`src/rtl/mem_arbiter.sv`:
```
// Round-robin two-master (CPU/DMA) sequencer for the shared memory bus.
// Optional CPU bus lock for read-modify-write sequences: define MEM_ARB_LOCK_EN.
//
// state  | meaning
// IDLE   | no owner, arbitrate pending requests
// ACCESS | bus regs driven to memory for WAIT_STATES+1 cycles
// ACK    | one-cycle ack to owner, bus strobes low
module mem_arbiter #(
  parameter int WAIT_STATES = 2,
  parameter int AW          = 19,
  parameter int DW          = 16
) (
  input  logic          clk,
  input  logic          rst_n,
  input  logic          cpu_req,
  input  logic          cpu_we,
  input  logic          cpu_be,
  input  logic          cpu_lock,
  input  logic [AW-1:0] cpu_addr,
  input  logic [DW-1:0] cpu_wdata,
  output logic [DW-1:0] cpu_rdata,
  output logic          cpu_ack,
  input  logic          dma_req,
  input  logic          dma_we,
  input  logic          dma_be,
  input  logic [AW-1:0] dma_addr,
  input  logic [DW-1:0] dma_wdata,
  output logic [DW-1:0] dma_rdata,
  output logic          dma_ack,
  output logic [AW-1:0] mem_addr,
  output logic [DW-1:0] mem_wdata,
  input  logic [DW-1:0] mem_rdata,
  output logic          mem_we,
  output logic          mem_re,
  output logic          mem_be,
  output logic [1:0]    gnt
);

  typedef enum logic [1:0] {IDLE, ACCESS, ACK} state_t;

  localparam logic [3:0] WS_LOAD = 4'(WAIT_STATES);

  state_t     state;
  logic [3:0] wait_cnt;
  logic       last_dma;
  logic       lock_q;
  logic       any_req;
  logic       pick_cpu;

  assign any_req  = cpu_req | dma_req;
  // Locked CPU beats a pending DMA; otherwise the master that did not go last wins.
  assign pick_cpu = cpu_req & (~dma_req | lock_q | last_dma);

`ifdef MEM_ARB_LOCK_EN
  logic bus_lock;

  // Lock is sampled with the rest of the request and takes effect once that access completes.
  always_ff @(posedge clk or negedge rst_n) begin
    if (!rst_n) begin
      bus_lock <= 1'b0;
      lock_q   <= 1'b0;
    end else begin
      if (state == IDLE && any_req && pick_cpu)
        bus_lock <= cpu_lock;
      if (state == ACK && gnt[0])
        lock_q <= bus_lock;
    end
  end
`else
  logic unused_lock;
  assign unused_lock = cpu_lock;
  assign lock_q      = 1'b0;
`endif

  always_ff @(posedge clk or negedge rst_n) begin
    if (!rst_n) begin
      state     <= IDLE;
      wait_cnt  <= 4'd0;
      last_dma  <= 1'b1;
      gnt       <= 2'b00;
      mem_addr  <= '0;
      mem_wdata <= '0;
      mem_we    <= 1'b0;
      mem_re    <= 1'b0;
      mem_be    <= 1'b0;
      cpu_rdata <= '0;
      dma_rdata <= '0;
      cpu_ack   <= 1'b0;
      dma_ack   <= 1'b0;
    end else begin
      cpu_ack <= 1'b0;
      dma_ack <= 1'b0;
      case (state)
        IDLE: begin
          if (any_req) begin
            state    <= ACCESS;
            wait_cnt <= WS_LOAD;
            if (pick_cpu) begin
              gnt       <= 2'b01;
              mem_addr  <= cpu_addr;
              mem_wdata <= cpu_wdata;
              mem_be    <= cpu_be;
              mem_we    <= cpu_we;
              mem_re    <= ~cpu_we;
            end else begin
              gnt       <= 2'b10;
              mem_addr  <= dma_addr;
              mem_wdata <= dma_wdata;
              mem_be    <= dma_be;
              mem_we    <= dma_we;
              mem_re    <= ~dma_we;
            end
          end
        end
        ACCESS: begin
          if (wait_cnt == 4'd0) begin
            state  <= ACK;
            mem_we <= 1'b0;
            mem_re <= 1'b0;
            if (gnt[0]) begin
              cpu_rdata <= mem_rdata;
              cpu_ack   <= 1'b1;
            end else begin
              dma_rdata <= mem_rdata;
              dma_ack   <= 1'b1;
            end
          end else begin
            wait_cnt <= wait_cnt - 4'd1;
          end
        end
        ACK: begin
          state    <= IDLE;
          last_dma <= gnt[1];
          gnt      <= 2'b00;
        end
        default: begin
          state  <= IDLE;
          gnt    <= 2'b00;
          mem_we <= 1'b0;
          mem_re <= 1'b0;
        end
      endcase
    end
  end

endmodule

```
`config.mk`:
```
export PLATFORM = ihp-sg13g2
export DESIGN_NAME = mem_arbiter
export DESIGN_NICKNAME = d
export VERILOG_FILES = /design/src/rtl/mem_arbiter.sv
export SDC_FILE = /design/constraint.sdc
export NUM_CORES = 1
export LEC_CHECK = 0
export BUFFER_PORTS_ARGS = -buffer_cell sg13g2_buf_2
export CAP_MARGIN = 20
export CORE_ASPECT_RATIO = 0.75
export CORE_MARGIN = 17
export CORE_UTILIZATION = 40
export CTS_CLUSTER_DIAMETER = 30
export CTS_CLUSTER_SIZE = 5
export DETAILED_ROUTE_END_ITERATION = 6
export PLACE_DENSITY = 0.7
export SYNTH_ARGS = -nofsm -noshare
export SYNTH_HDL_FRONTEND = slang
export SYNTH_SLANG_ARGS = --single-unit
```
`constraint.sdc`:
```
create_clock -name clk -period 2 [get_ports clk]
set_input_delay 0.3 -clock clk [delete_from_list [all_inputs] [get_ports clk]]
set_output_delay 0.3 -clock clk [all_outputs]
set_load 0.01 [all_outputs]
```
`ihp-sg13g2_excerpts/config.mk`:
```
# Some lines of ihp-sg13g2/config.mk
# A value set with ?= is a default, which the design's own settings replace.
export DONT_USE_CELLS += \
sg13g2_lgcp_1 \
sg13g2_sighold \
sg13g2_slgcp_1 \
sg13g2_dfrbp_2
export MIN_ROUTING_LAYER    ?= Metal2
export MAX_ROUTING_LAYER    ?= Metal5
```
`ihp-sg13g2_excerpts/tech.lef`:
```
# Some lines of ihp-sg13g2/lef/sg13g2_tech.lef
LAYER Metal2
  TYPE ROUTING ;
  DIRECTION VERTICAL ;
  PITCH 0.48 ;
  WIDTH 0.20 ;
END Metal2
LAYER Metal3
  TYPE ROUTING ;
  DIRECTION HORIZONTAL ;
  PITCH 0.42 ;
  WIDTH 0.20 ;
END Metal3
LAYER Metal4
  TYPE ROUTING ;
  DIRECTION VERTICAL ;
  PITCH 0.48 ;
  WIDTH 0.20 ;
END Metal4
LAYER Metal5
  TYPE ROUTING ;
  DIRECTION HORIZONTAL ;
  PITCH 0.42 ;
  WIDTH 0.20 ;
END Metal5
# Some lines of ihp-sg13g2/lef/sg13g2_stdcell.lef
SITE CoreSite
  CLASS CORE ;
  SIZE 0.48 BY 3.78 ;
END CoreSite
```
`ihp-sg13g2_excerpts/setRC.tcl`:
```
# Some lines of ihp-sg13g2/setRC.tcl
# Resistance in kohm and capacitance in pF, per um of wire. Final timing uses extracted values instead.
set_layer_rc -layer Metal2 -resistance 2.53519E-03 -capacitance 1.69121E-04
set_layer_rc -layer Metal3 -resistance 1.54329E-03 -capacitance 1.82832E-04
set_layer_rc -layer Metal4 -resistance 6.31424E-04 -capacitance 1.66454E-04
set_layer_rc -layer Metal5 -resistance 6.84051E-04 -capacitance 8.57431E-05
set_wire_rc -signal -resistance 2.07259E-03 -capacitance 1.73072E-04
set_wire_rc -clock -resistance 2.48603E-03 -capacitance 1.44812E-04
```
`ihp-sg13g2_excerpts/cells.lib`:
```
/* Excerpt of the cell library that the flow read, with its values unchanged. It holds, for a
   selection of cell families, the type with the most total area after synthesis (run 1). Some cells
   of the worst setup path after layout (run 1) are included. Some of that path's arcs have their
   delay table, in full. Of an arc's conditions, only those that set its delay on the path are kept.
   The other tables are samples, cut to their first index points. Everything else is left out. */
/* ihp-sg13g2/lib/sg13g2_stdcell_typ_1p20V_25C.lib */
library (sg13g2_stdcell_typ_1p20V_25C) {
  delay_model : table_lookup;
  capacitive_load_unit (1,pf);
  leakage_power_unit : "1pW";
  time_unit : "1ns";
  voltage_unit : "1V";
  nom_temperature : 25;
  nom_voltage : 1.2;
  operating_conditions (sg13g2_stdcell_typ_1p20V_25C) {
    process : 1;
    temperature : 25;
    voltage : 1.2;
  }
  lu_table_template (TIMING_DELAY_7x7ds1) {
    variable_1 : input_net_transition;
    variable_2 : total_output_net_capacitance;
  }
  power_lut_template (passive_POWER_7x1ds1) {
    variable_1 : input_transition_time;
  }
  cell (sg13g2_a22oi_1) {
    area : 10.8486;
    cell_leakage_power : 138.865;
    pin (Y) {
      direction : "output";
      function : "!((A1*A2)+(B1*B2))";
    }
    pin (A1) {
      direction : "input";
      capacitance : 0.00310361;
    }
    pin (A2) {
      direction : "input";
      capacitance : 0.00309569;
    }
    pin (B1) {
      direction : "input";
      capacitance : 0.00303787;
    }
    pin (B2) {
      direction : "input";
      capacitance : 0.00301539;
    }
  }
  cell (sg13g2_dfrbpq_1) {
    area : 48.9888;
    cell_leakage_power : 510.516;
    pin (Q) {
      direction : "output";
      function : "IQ";
    }
    pin (CLK) {
      direction : "input";
      capacitance : 0.00276968;
      internal_power () {
        rise_power (passive_POWER_7x1ds1) {
          index_1 ("0.0186, 0.0966");
          values ( \
            "0.0110468, 0.0106605" \
          );
        }
      }
    }
    pin (D) {
      direction : "input";
      capacitance : 0.00141962;
    }
    pin (RESET_B) {
      direction : "input";
      capacitance : 0.00508666;
    }
    ff (IQ,IQN) {
      clear : "RESET_B'";
      clocked_on : "CLK";
      next_state : "D";
    }
  }
  cell (sg13g2_inv_1) {
    area : 5.4432;
    cell_leakage_power : 63.0032;
    pin (Y) {
      direction : "output";
      function : "!(A)";
    }
    pin (A) {
      direction : "input";
      capacitance : 0.00286745;
    }
  }
  cell (sg13g2_mux2_1) {
    area : 18.144;
    cell_leakage_power : 246.339;
    pin (X) {
      direction : "output";
      function : "(!S*A0)+(S*A1)";
    }
    pin (A0) {
      direction : "input";
      capacitance : 0.00278055;
    }
    pin (A1) {
      direction : "input";
      capacitance : 0.00288461;
    }
    pin (S) {
      direction : "input";
      capacitance : 0.00505031;
    }
  }
  cell (sg13g2_mux2_2) {
    area : 19.9584;
    pin (X) {
      direction : "output";
      function : "(!S*A0)+(S*A1)";
      timing () {
        related_pin : "S";
        timing_sense : negative_unate;
        timing_type : combinational;
        when : "(A0 * !A1)";
        cell_fall (TIMING_DELAY_7x7ds1) {
          index_1 ("0.0186, 0.0966, 0.174, 0.3294, 0.6408, 1.263, 2.5074");
          index_2 ("0.001, 0.0468, 0.078, 0.1296, 0.216, 0.36, 0.6");
          values ( \
            "0.15996, 0.238554, 0.27659, 0.335951, 0.43254, 0.592519, 0.858846", \
            "0.193317, 0.272163, 0.310003, 0.369416, 0.466192, 0.626262, 0.892759", \
            "0.214624, 0.293276, 0.331283, 0.390525, 0.48729, 0.647503, 0.913652", \
            "0.245266, 0.323874, 0.36169, 0.42102, 0.517797, 0.677954, 0.944068", \
            "0.28999, 0.36845, 0.406695, 0.465923, 0.56268, 0.722743, 0.98889", \
            "0.352524, 0.431608, 0.469421, 0.528779, 0.62552, 0.785975, 1.05203", \
            "0.437078, 0.517357, 0.555379, 0.61486, 0.71183, 0.872073, 1.13843" \
          );
        }
      }
    }
    pin (A0) {
      direction : "input";
      capacitance : 0.00277208;
    }
    pin (A1) {
      direction : "input";
      capacitance : 0.00287527;
    }
    pin (S) {
      direction : "input";
      capacitance : 0.00504218;
    }
  }
  cell (sg13g2_nor2b_2) {
    area : 12.7008;
    pin (Y) {
      direction : "output";
      function : "!(A+!B_N)";
      timing () {
        related_pin : "B_N";
        timing_sense : positive_unate;
        timing_type : combinational;
        cell_rise (TIMING_DELAY_7x7ds1) {
          index_1 ("0.0186, 0.0966, 0.174, 0.3294, 0.6408, 1.263, 2.5074");
          index_2 ("0.001, 0.0468, 0.078, 0.1296, 0.216, 0.36, 0.6");
          values ( \
            "0.0785573, 0.213982, 0.30378, 0.452294, 0.700361, 1.11411, 1.80351", \
            "0.116584, 0.252127, 0.34221, 0.490906, 0.739416, 1.15316, 1.84362", \
            "0.14183, 0.278166, 0.368214, 0.51686, 0.765546, 1.17908, 1.86885", \
            "0.178896, 0.316831, 0.406917, 0.555457, 0.803968, 1.21797, 1.90772", \
            "0.230183, 0.372619, 0.462722, 0.611102, 0.859727, 1.27363, 1.96328", \
            "0.299348, 0.451771, 0.541562, 0.690273, 0.938432, 1.35275, 2.04218", \
            "0.39223, 0.563752, 0.653312, 0.801278, 1.05065, 1.46385, 2.15312" \
          );
        }
      }
    }
    pin (A) {
      direction : "input";
      capacitance : 0.00567165;
    }
    pin (B_N) {
      direction : "input";
      capacitance : 0.00268047;
    }
  }
  cell (sg13g2_o21ai_1) {
    area : 9.072;
    cell_leakage_power : 126.64;
    pin (Y) {
      direction : "output";
      function : "!((A1+A2)*B1)";
    }
    pin (A1) {
      direction : "input";
      capacitance : 0.00337155;
    }
    pin (A2) {
      direction : "input";
      capacitance : 0.0033406;
    }
    pin (B1) {
      direction : "input";
      capacitance : 0.00320963;
    }
  }
}
```
* Cells and area after synthesis (run 1), for the excerpt's cell types
** Cells by type
- dfrbpq_1 :: count 81, area 3968.1 um^2
- mux2_1 :: count 25, area 453.6 um^2
- a22oi_1 :: count 39, area 423.1 um^2
- o21ai_1 :: count 39, area 353.8 um^2
- inv_1 :: count 38, area 206.8 um^2
- mux2_2 :: count 7, area 139.7 um^2
- nor2b_2 :: count 2, area 25.4 um^2
- types not in the excerpt (18) :: count 56, area 577.0 um^2
- total :: count 287, area 6147.5 um^2

* Cell delays on the worst setup path of the routed design (run 1)
With extracted wires. A load is pins plus wire; the timer also models wire resistance, so a delay can differ from the table's value at that load.
** Start of the path
- Kind :: register to register
- Launch clock arrival :: 0.2878 ns
** Arcs
- dfrbpq_1 :: pins CLK to Q, transitions rise to fall, wire delay to the input 0.0000 ns, input slew 0.0277 ns, fanout 6, output load 0.0255 pF, arc delay 0.2179 ns
- nor4_2 :: pins A to Y, transitions fall to rise, wire delay to the input 0.0004 ns, input slew 0.0839 ns, fanout 3, output load 0.0110 pF, arc delay 0.1926 ns
- nor2b_2 :: pins B_N to Y, transitions rise to rise, wire delay to the input 0.0001 ns, input slew 0.1512 ns, fanout 3, output load 0.0139 pF, arc delay 0.1727 ns
- nor2b_2 :: pins B_N to Y, transitions rise to rise, wire delay to the input 0.0003 ns, input slew 0.0913 ns, fanout 7, output load 0.0455 pF, arc delay 0.2454 ns
- buf_1 :: pins A to X, transitions rise to rise, wire delay to the input 0.0005 ns, input slew 0.2044 ns, fanout 8, output load 0.0503 pF, arc delay 0.2514 ns
- mux2_2 :: pins S to X, transitions rise to fall, wire delay to the input 0.0004 ns, input slew 0.2098 ns, fanout 1, output load 0.0034 pF, arc delay 0.2258 ns
** End of the path
- Arrival :: 1.5952 ns
- Required time :: 2.1709 ns
- Path slack :: 0.5757 ns

==> results.cfg, run 1 <==
[run_status]
status = complete, but fails checks
failed_checks = fanout limit

[power]
ir_worst_vdd_mv = 9.219
powerDensity_nw_per_um2 = 829.4
leakagePower_uw = 0.4416

[clock_tree]
cts_setup_buffers = 0
cts_buffer_depth = 2
cts.sinks = 81
root_buffer = buf_8
cts_buffers = 17
insertion_delay_ps = 290
cts_resized = 0
cts_tree = done
cts_hold_buffers = 0
htreeDepth = 4
path_clk_slew_ps = 30

[setup_path]
slowest_delay_ps = 250
crit_arrival_ps = 1600
regToRegStartpoint = wait_cnt[0]
critical_path.max_fanout = 8
endpoint_kind = flip-flop
crit_top_cell = nor2b_2
crit_required_ps = 2170
r2r_cells = 5
path_cells = nor4_2, nor2b_2, nor2b_2, buf_1, mux2_2
worstSetupStartpointType = flip-flop
startpoint = wait_cnt[0]
crit_type = flip-flop to flip-flop
r2r-end = dma_rdata[5]
cp_slowest_cell = nor2b_2
cp-endpoint = dma_rdata[5]
r2r_setup_slack_ps = 580

[cells_and_area]
nNetsFinal = 588
antenna_cells = 0
num-fill-cells = 757
instances_no_fill = 506
drive_above_1_share_pct = 38.93
regArea_um2 = 3968
multi_input_area_um2 = 1773
final_util_pct = 58.81
area_growth_pct = 39.16

[synthesis]
synthTopCellsByArea = dfrbpq_1 65%, mux2_1 7.4%, a22oi_1 6.9%, o21ai_1 5.8%, inv_1 3.4%
synth_commonest_cells = 81 x dfrbpq_1, 39 x a22oi_1, 39 x o21ai_1
synthDistinctLibCells = 25
synth-seq-area-share_pct = 64.55
syn_area_per_cell_um2 = 21.43
synth_nets = 382
ys_seq_elements = 81
synth_top_area_share_pct = 64.55
syn_area_um2 = 6149
syn-instance-count = 287
ys.flop_type = dfrbpq_1
yosys.area.top_type = dfrbpq_1
yosysMostFrequentCell = dfrbpq_1
yosys_warnings = 1

[sta]
drv_fanout = 1
hold_ws_ps = 205.9
worst_pin_slew_ps = 258.8
layout_setup_ws_ps = 575.7
finalHoldViolCount = 0
rsz0062_at_grt = false
skew_ps = 3.014
finalSetupViolations = 0
fin_crit_sh_pct = 71.22
timing.final.crit_period_ps = 1424
fmax_ghz = 0.7021
max_slew_margin_pct = 89.68
setup_tns_ps = 0
final_max_slew_viol_count = 0

[placement]
numPortBuffers = 167
place_ws_ps = 558.8
dpl.hpwl_mm = 11.81
place_congestion = 0.6029
dp.cells = 474

[global_routing]
grt_max_degree = 17
overflow = 0
grt_use_total_pct = 7.754
antenna_found_initial = 0
grt_pass1_vias = 3120
grt_pass1_wl_mm = 21.46

[job]
drv_cap = 0

[route]
drc = 0
dr_total_vias = 2787
wl_metal3_mm = 7.523
firstDrtPassIters = 4
route.metal4.wl_um = 62
via_per_inst = 5.508
drtIter0Drc = 137
antenna_left = 0
metal2_length_mm = 6.800
routed_wl_mm = 14.39
routedWlPerCell_um = 28.43

[floorplanning]
start_util_pct = 42.26
io_pins = 169
core_um2 = 14550
die_area_um2 = 25050
taps = 0
die_w_um = 177.2
die_y_um = 141.4
rows = 27

[min_path]
worstHoldPathType = primary input to flip-flop
-- stage by stage --
step	instance area (um^2)	power, uW
3_5_place_dp	7726	5388
3_3_place_gp	7726	5337
6_report	8557	7097
4_1_cts	8557	7167
5_1_grt	8557	7440
2_1_floorplan	6149	4514
-- critical path: cells and delay by family (launching register included) --
family | cells | cell delay, ps
and+or+nand+nor | 3 | 610
muxes | 1 | 230
buffers and inverters | 1 | 250
DFF | 1 | 220
-- layout make-up --
type | count | area share [%]
Clock inverter | 15 | 0.9542
Sequential cell | 81 | 46.37
Clock buffer | 17 | 8.757
Timing Repair Buffer | 203 | 20.78
Multi-Input combinational cell | 152 | 20.72
Inverter | 38 | 2.417
-- cell usage in the layout (no fill, tap or decap), drive strengths merged --
| master | instances |
|---|---|
| nand2 | 5 |
| nor2 | 7 |
| dfrbpq | 81 |
| o21ai | 39 |
| mux2 | 32 |
| or3 | 1 |
| buf | 220 |
| a22oi | 39 |
| and3 | 2 |
| or2 | 2 |
| nand3 | 2 |
| nand2b | 8 |
| a21o | 2 |
| inv | 53 |
| nor2b | 7 |
| nor4 | 1 |
| a21oi | 1 |
| nor3 | 4 |
-- logic make-up (layout without fill, tap and decap cells) --
logic type / Yosys count / count (layout) / synth area share [%]
AOI/OAI and AO/OA: 81 / 81 / 13.20
buffers and inverters: 54 / 273 / 6.641
DFF: 81 / 81 / 64.55
muxes: 32 / 32 / 9.651
and+or+nand+nor: 39 / 39 / 5.962
-- flip-flops by register name, summed over array words and instances (netlist names) --
register   count
mem_addr      19
cpu_rdata     16
dma_rdata     16
mem_wdata     16
wait_cnt       4
gnt            2
state          2
cpu_ack        1
dma_ack        1
last_dma       1
mem_be         1
mem_re         1
mem_we         1
-- power breakdown --
| part | total (uW) | switching [uW] | internal, uW |
|---|---|---|---|
| clock network | 1750 | 532 | 1220 |
| registers | 3530 | 267 | 3260 |
| logic | 1820 | 899 | 921 |
-- metal layers --
metal	global-route usage (%)	vias up	part of all wire [%]
Metal2	17.30	1283	47
Metal3	14.03	17	52
Metal4	0	0	0.43
Metal5	0	-	0
Metal1	-	1487	-
-- how the worst min path moves through the flow --
stage	from	endpoint	slack, ps	cells after the start
global route	mem_rdata[8]	dma_rdata[8]	190	2
detailed placement	mem_wdata[11]	mem_wdata[11]	290	2
global placement	mem_addr[10]	mem_addr[10]	290	2
floorplan	last_dma	last_dma	270	2
CTS	cpu_addr[10]	mem_addr[10]	180	3
finish	cpu_wdata[10]	mem_wdata[10]	210	3
(Power assumes the default switching activity.)
==> inputs of run 2 (changes only) <==
clock period = 1.5 ns   (was 2 ns; I/O delays follow)
==> run 2 against run 1 <==
  * The flow still finishes with violations (fanout limit)
  * Register-to-register slack got worse by 380 ps
  * Total power rose by 34%
  * Worst setup slack got worse by 380 ps
  * Critical path depth is the same
  * First-iteration DRC count grew 15%
  * Cell count rose by 0.59%
  * Combinational power is 37% higher
  * Critical path type unchanged
  * Largest power group unchanged
==> results.cfg, run 2 (synthesized netlist as in run 1, its figures left out) <==
[sta]
hold_ws_ps = 130.0
timing.final.crit_period_ps = 1300
finalSetupViolations = 0
fin_crit_sh_pct = 86.68
fmax_ghz = 0.7691
max_slew_margin_pct = 90.08
worst_pin_slew_ps = 248.8
final_max_slew_viol_count = 0
setup_tns_ps = 0
rsz0062_at_grt = false
drv_fanout = 1
finalHoldViolCount = 0
skew_ps = 7.270

[placement]
placed_cell_area_um2 = 7815
numPortBuffers = 167
dpl.hpwl_mm = 11.64
dp.cells = 477
place_congestion = 0.6021

[floorplanning]
die_w_um = 177.2
start_util_pct = 42.26
die_y_um = 141.4
taps = 0
io_pins = 169
die_area_um2 = 25050
rows = 27
core_um2 = 14550

[route]
antenna_left = 0
drtIter0Drc = 158
drc = 0
dr_total_vias = 2786
routed_wl_mm = 14.17
via_per_inst = 5.473
firstDrtPassIters = 4
routedWlPerCell_um = 27.84

[run_status]
status = complete, but fails checks
failed_checks = fanout limit

[global_routing]
grt_use_total_pct = 7.691
overflow = 0
grt_pass1_wl_mm = 21.30
grt_max_degree = 17
antenna_found_initial = 0
grt_pass1_vias = 3043

[cells_and_area]
final_cell_area_um2 = 8646
antenna_cells = 0
largest_register_ffs = 19
final_common_cell = buf_2
top_register = mem_addr
instances_no_fill = 509
drive_above_1_share_pct = 40.67
final_cell_mix = 174 x buf_2, 81 x dfrbpq_1, 53 x inv_1, 39 x a22oi_1, 39 x o21ai_1
nNetsFinal = 591
final_util_pct = 59.42
area_growth_pct = 40.60

[clock_tree]
cts_hold_buffers = 0
cts_buffer_depth = 2
htreeDepth = 4
cts_tree = done
path_clk_slew_ps = 30
root_buffer = buf_8
cts_setup_buffers = 0
insertion_delay_ps = 290
cts_resized = 0
cts.sinks = 81
cts_buffers = 17

[setup_path]
r2r_cells = 5
endpoint_kind = flip-flop
r2r-end = dma_rdata[5]
worstSetupStartpointType = flip-flop
regToRegStartpoint = wait_cnt[0]
startpoint = wait_cnt[0]
crit_arrival_ps = 1470
critical_path.max_fanout = 8
crit_type = flip-flop to flip-flop
r2r_setup_slack_ps = 200
crit_required_ps = 1670

[power]
leakagePower_uw = 0.4462
ir_worst_vdd_mv = 11.71
powerDensity_nw_per_um2 = 1101

[min_path]
whs_path_depth = 3
min_to = mem_addr[4]
hp-start = cpu_addr[4]
worstHoldPathType = primary input to flip-flop

[job]
drv_cap = 0
==> run 2: cell types whose count changed in the layout (fill, tap and decap cells not counted) <==
cell,delta
buf_1,-7
buf_2,+6
buf_8,+3
buf_4,+1
==> run 2: area by class of cell <==
cell class / instances / area [um^2]
fillers: 712 / 5904
flip-flops and latches: 81 / 3968
clock inverters: 15 / 81.65
inverters: 38 / 206.8
clock buffers: 17 / 749.3
repair buffers: 206 / 1867
multi-input cells: 152 / 1773
==> run 2: worst max path at each step <==
| stage | end | slack (ps) | depth (start not counted) |
|---|---|---|---|
| 6_report | dma_rdata[5] | 200 | 5 |
| 3_5_place_dp | dma_rdata[5] | 210 | 5 |
| 4_1_cts | dma_rdata[5] | 180 | 5 |
| 2_1_floorplan | dma_rdata[10] | 430 | 6 |
| 3_3_place_gp | dma_rdata[5] | 250 | 5 |
| 5_1_grt | dma_rdata[5] | 100 | 5 |
==> run 2: through the flow <==
step                      setup slack [ps]  power [uW]
after floorplan                      429.5        6019
after global placement               247.2        7184
after detailed placement             210.5        7252
after CTS                            183.4        9614
after global routing                 99.74        9998
final                                199.8        9519
==> run 2: power by group <==
part | internal, uW | switching [uW]
Sequential | 4350 | 363
Combinational | 1290 | 1200
Clock | 1620 | 698
Total | 7260 | 2260
==> run 2: metal layers <==
layer	vias up	global-route usage (%)	wire length, um
Metal5	-	0	0
Metal4	0	0	136
Metal3	25	14.10	7417
Metal2	1261	16.92	6618
Metal1	1500	-	-
==> run 2: worst max-delay path, cell delays in order (launching register included) <==
cell,delay (ps)
dfrbpq_1,230
nor4_2,210
nor2b_2,180
nor2b_2,180
buf_2,180
mux2_2,200
==> inputs of run 3 (changes only) <==
CTS_BUF_LIST = sg13g2_buf_4 sg13g2_buf_8   (was default)
==> run 3 against run 2 <==
  * The flow still finishes with violations (fanout limit)
  * Final area down 4.0%
  * Utilization down 2.4 points
  * Combinational power about the same
  * Die area did not move
  * Non-clock buffer count stayed put
  * Clock skew fell by 4.9 ps
  * Flip-flop and latch count unchanged
  * Sequential share of layout area up 1.9 points
  * First-iteration DRC count is 1.9% higher
  * Worst setup slack got worse by 11 ps
  * Via count decreased by 0.39%
  * Cell count did not move
==> results.cfg, run 3 (synthesized netlist as in run 1, its figures left out) <==
[cells_and_area]
final_cell_mix = 174 x buf_2, 81 x dfrbpq_1, 53 x inv_1, 39 x a22oi_1, 39 x o21ai_1
regArea_um2 = 3968
drive_above_1_share_pct = 40.67
num-fill-cells = 739
final_cell_area_um2 = 8297
largest_register_ffs = 19
area_growth_pct = 34.94
final_common_cell = buf_2
nNetsFinal = 591
final_util_pct = 57.03
antenna_cells = 0
top_register = mem_addr
multi_input_area_um2 = 1773

[floorplanning]
die_y_um = 141.4
start_util_pct = 42.26
die_area_um2 = 25050
io_pins = 169
die_w_um = 177.2
taps = 0
core_um2 = 14550
rows = 27

[clock_tree]
cts_buffer_depth = 2
cts_tree = done
cts_resized = 0
cts_buffers = 17
htreeDepth = 4
cts.sinks = 81
cts_hold_buffers = 0
path_clk_slew_ps = 30
cts_setup_buffers = 0
insertion_delay_ps = 230
root_buffer = buf_8

[power]
combPwrFrac_pct = 28.9
swShare_pct = 24.82
ir_worst_vdd_mv = 9.824
powerDensity_nw_per_um2 = 1040
power_frac_seq_pct = 54.5
leakagePower_uw = 0.4573
power_frac_clock_pct = 16.6
switchingPower_uw = 2141
internal_power_uw = 6485

[route]
antenna_left = 0
metal2_length_mm = 6.735
firstDrtPassIters = 4
via_per_inst = 5.452
routedWlPerCell_um = 27.82
dr_total_vias = 2775
routed_wl_mm = 14.16
drtIter0Drc = 161
drc = 0
wl_metal3_mm = 7.385
route.metal4.wl_um = 39
top_layer_used = Metal4

[sta]
max_slew_margin_pct = 90.24
worst_pin_slew_ps = 244.7
finalSetupViolations = 0
drv_fanout = 1
hold_ws_ps = 195.4
rsz0062_at_grt = false
final_max_slew_viol_count = 0
skew_ps = 2.368
fmax_ghz = 0.7624
timing.final.crit_period_ps = 1312
layout_setup_ws_ps = 188.3
setup_tns_ps = 0
fin_crit_sh_pct = 87.44
finalHoldViolCount = 0

[global_routing]
overflow = 0
antenna_found_initial = 0
grt_pass1_wl_mm = 21.26
grt_use_total_pct = 7.667
grt_max_degree = 17
grt_pass1_vias = 3049

[setup_path]
r2r_setup_slack_ps = 190
worstSetupStartpointType = flip-flop
crit_type = flip-flop to flip-flop
endpoint_kind = flip-flop
critical_path.max_fanout = 8
crit_arrival_ps = 1420
crit_required_ps = 1610

[job]
drv_cap = 0

[placement]
placed_cell_area_um2 = 7815
dpl.hpwl_mm = 11.64
place_ws_ps = 210.5
place_congestion = 0.6021
numPortBuffers = 167

[run_status]
failed_checks = fanout limit
status = complete, but fails checks

[min_path]
worstHoldPathType = primary input to flip-flop
run 3: cell count changes in the layout (fill, tap and decap cells not counted):
cell / previous run / this run
buf_8: 4 / 20
buf_16: 16 / 0
run 3: critical path: stages, from the launching register on:
cell and delay [ps]:
dfrbpq_1 230, nor4_2 210, nor2b_2 180, nor2b_2 180, buf_2 180, mux2_2 200
run 3: layout make-up:
cell class,instances,area share (%)
inverters,38,2.493
repair buffers,206,22.50
flip-flops and latches,81,47.82
clock buffers,17,4.833
clock inverters,15,0.9840
multi-input cells,152,21.36
run 3: through the flow:
stage	total power, uW	std cells
finish	8626	509
global route	9088	509
CTS	8704	509
detailed placement	7252	477
global placement	7184	477
floorplan	6019	287
run 3: final timing paths:
kind                                from             to  cells past startpoint
max in group asynchronous          rst_n   dma_rdata[8]                      3
min reg2reg                 mem_wdata[8]   mem_wdata[8]                      2
max reg2reg                  wait_cnt[0]   dma_rdata[5]                      5
min in group asynchronous          rst_n   cpu_rdata[2]                      1
max                          wait_cnt[0]   dma_rdata[5]                      5
min                        mem_rdata[12]  dma_rdata[12]                      2
run 3: power groups by stage:
| stage | combinational [uW] | sequential (uW) | clock, uW |
|---|---|---|---|
| after floorplan | 1170 | 4850 | 0 |
| after global placement | 2480 | 4710 | 0 |
| after detailed placement | 2520 | 4730 | 0 |
| after CTS | 2530 | 4720 | 1460 |
| after global routing | 2740 | 4800 | 1550 |
| final | 2490 | 4700 | 1430 |
run 3: per-layer routing:
metal	global-route usage [%]	vias up
Metal4	0	0
Metal1	-	1497
Metal2	17.01	1260
Metal3	13.95	18
Metal5	0	-
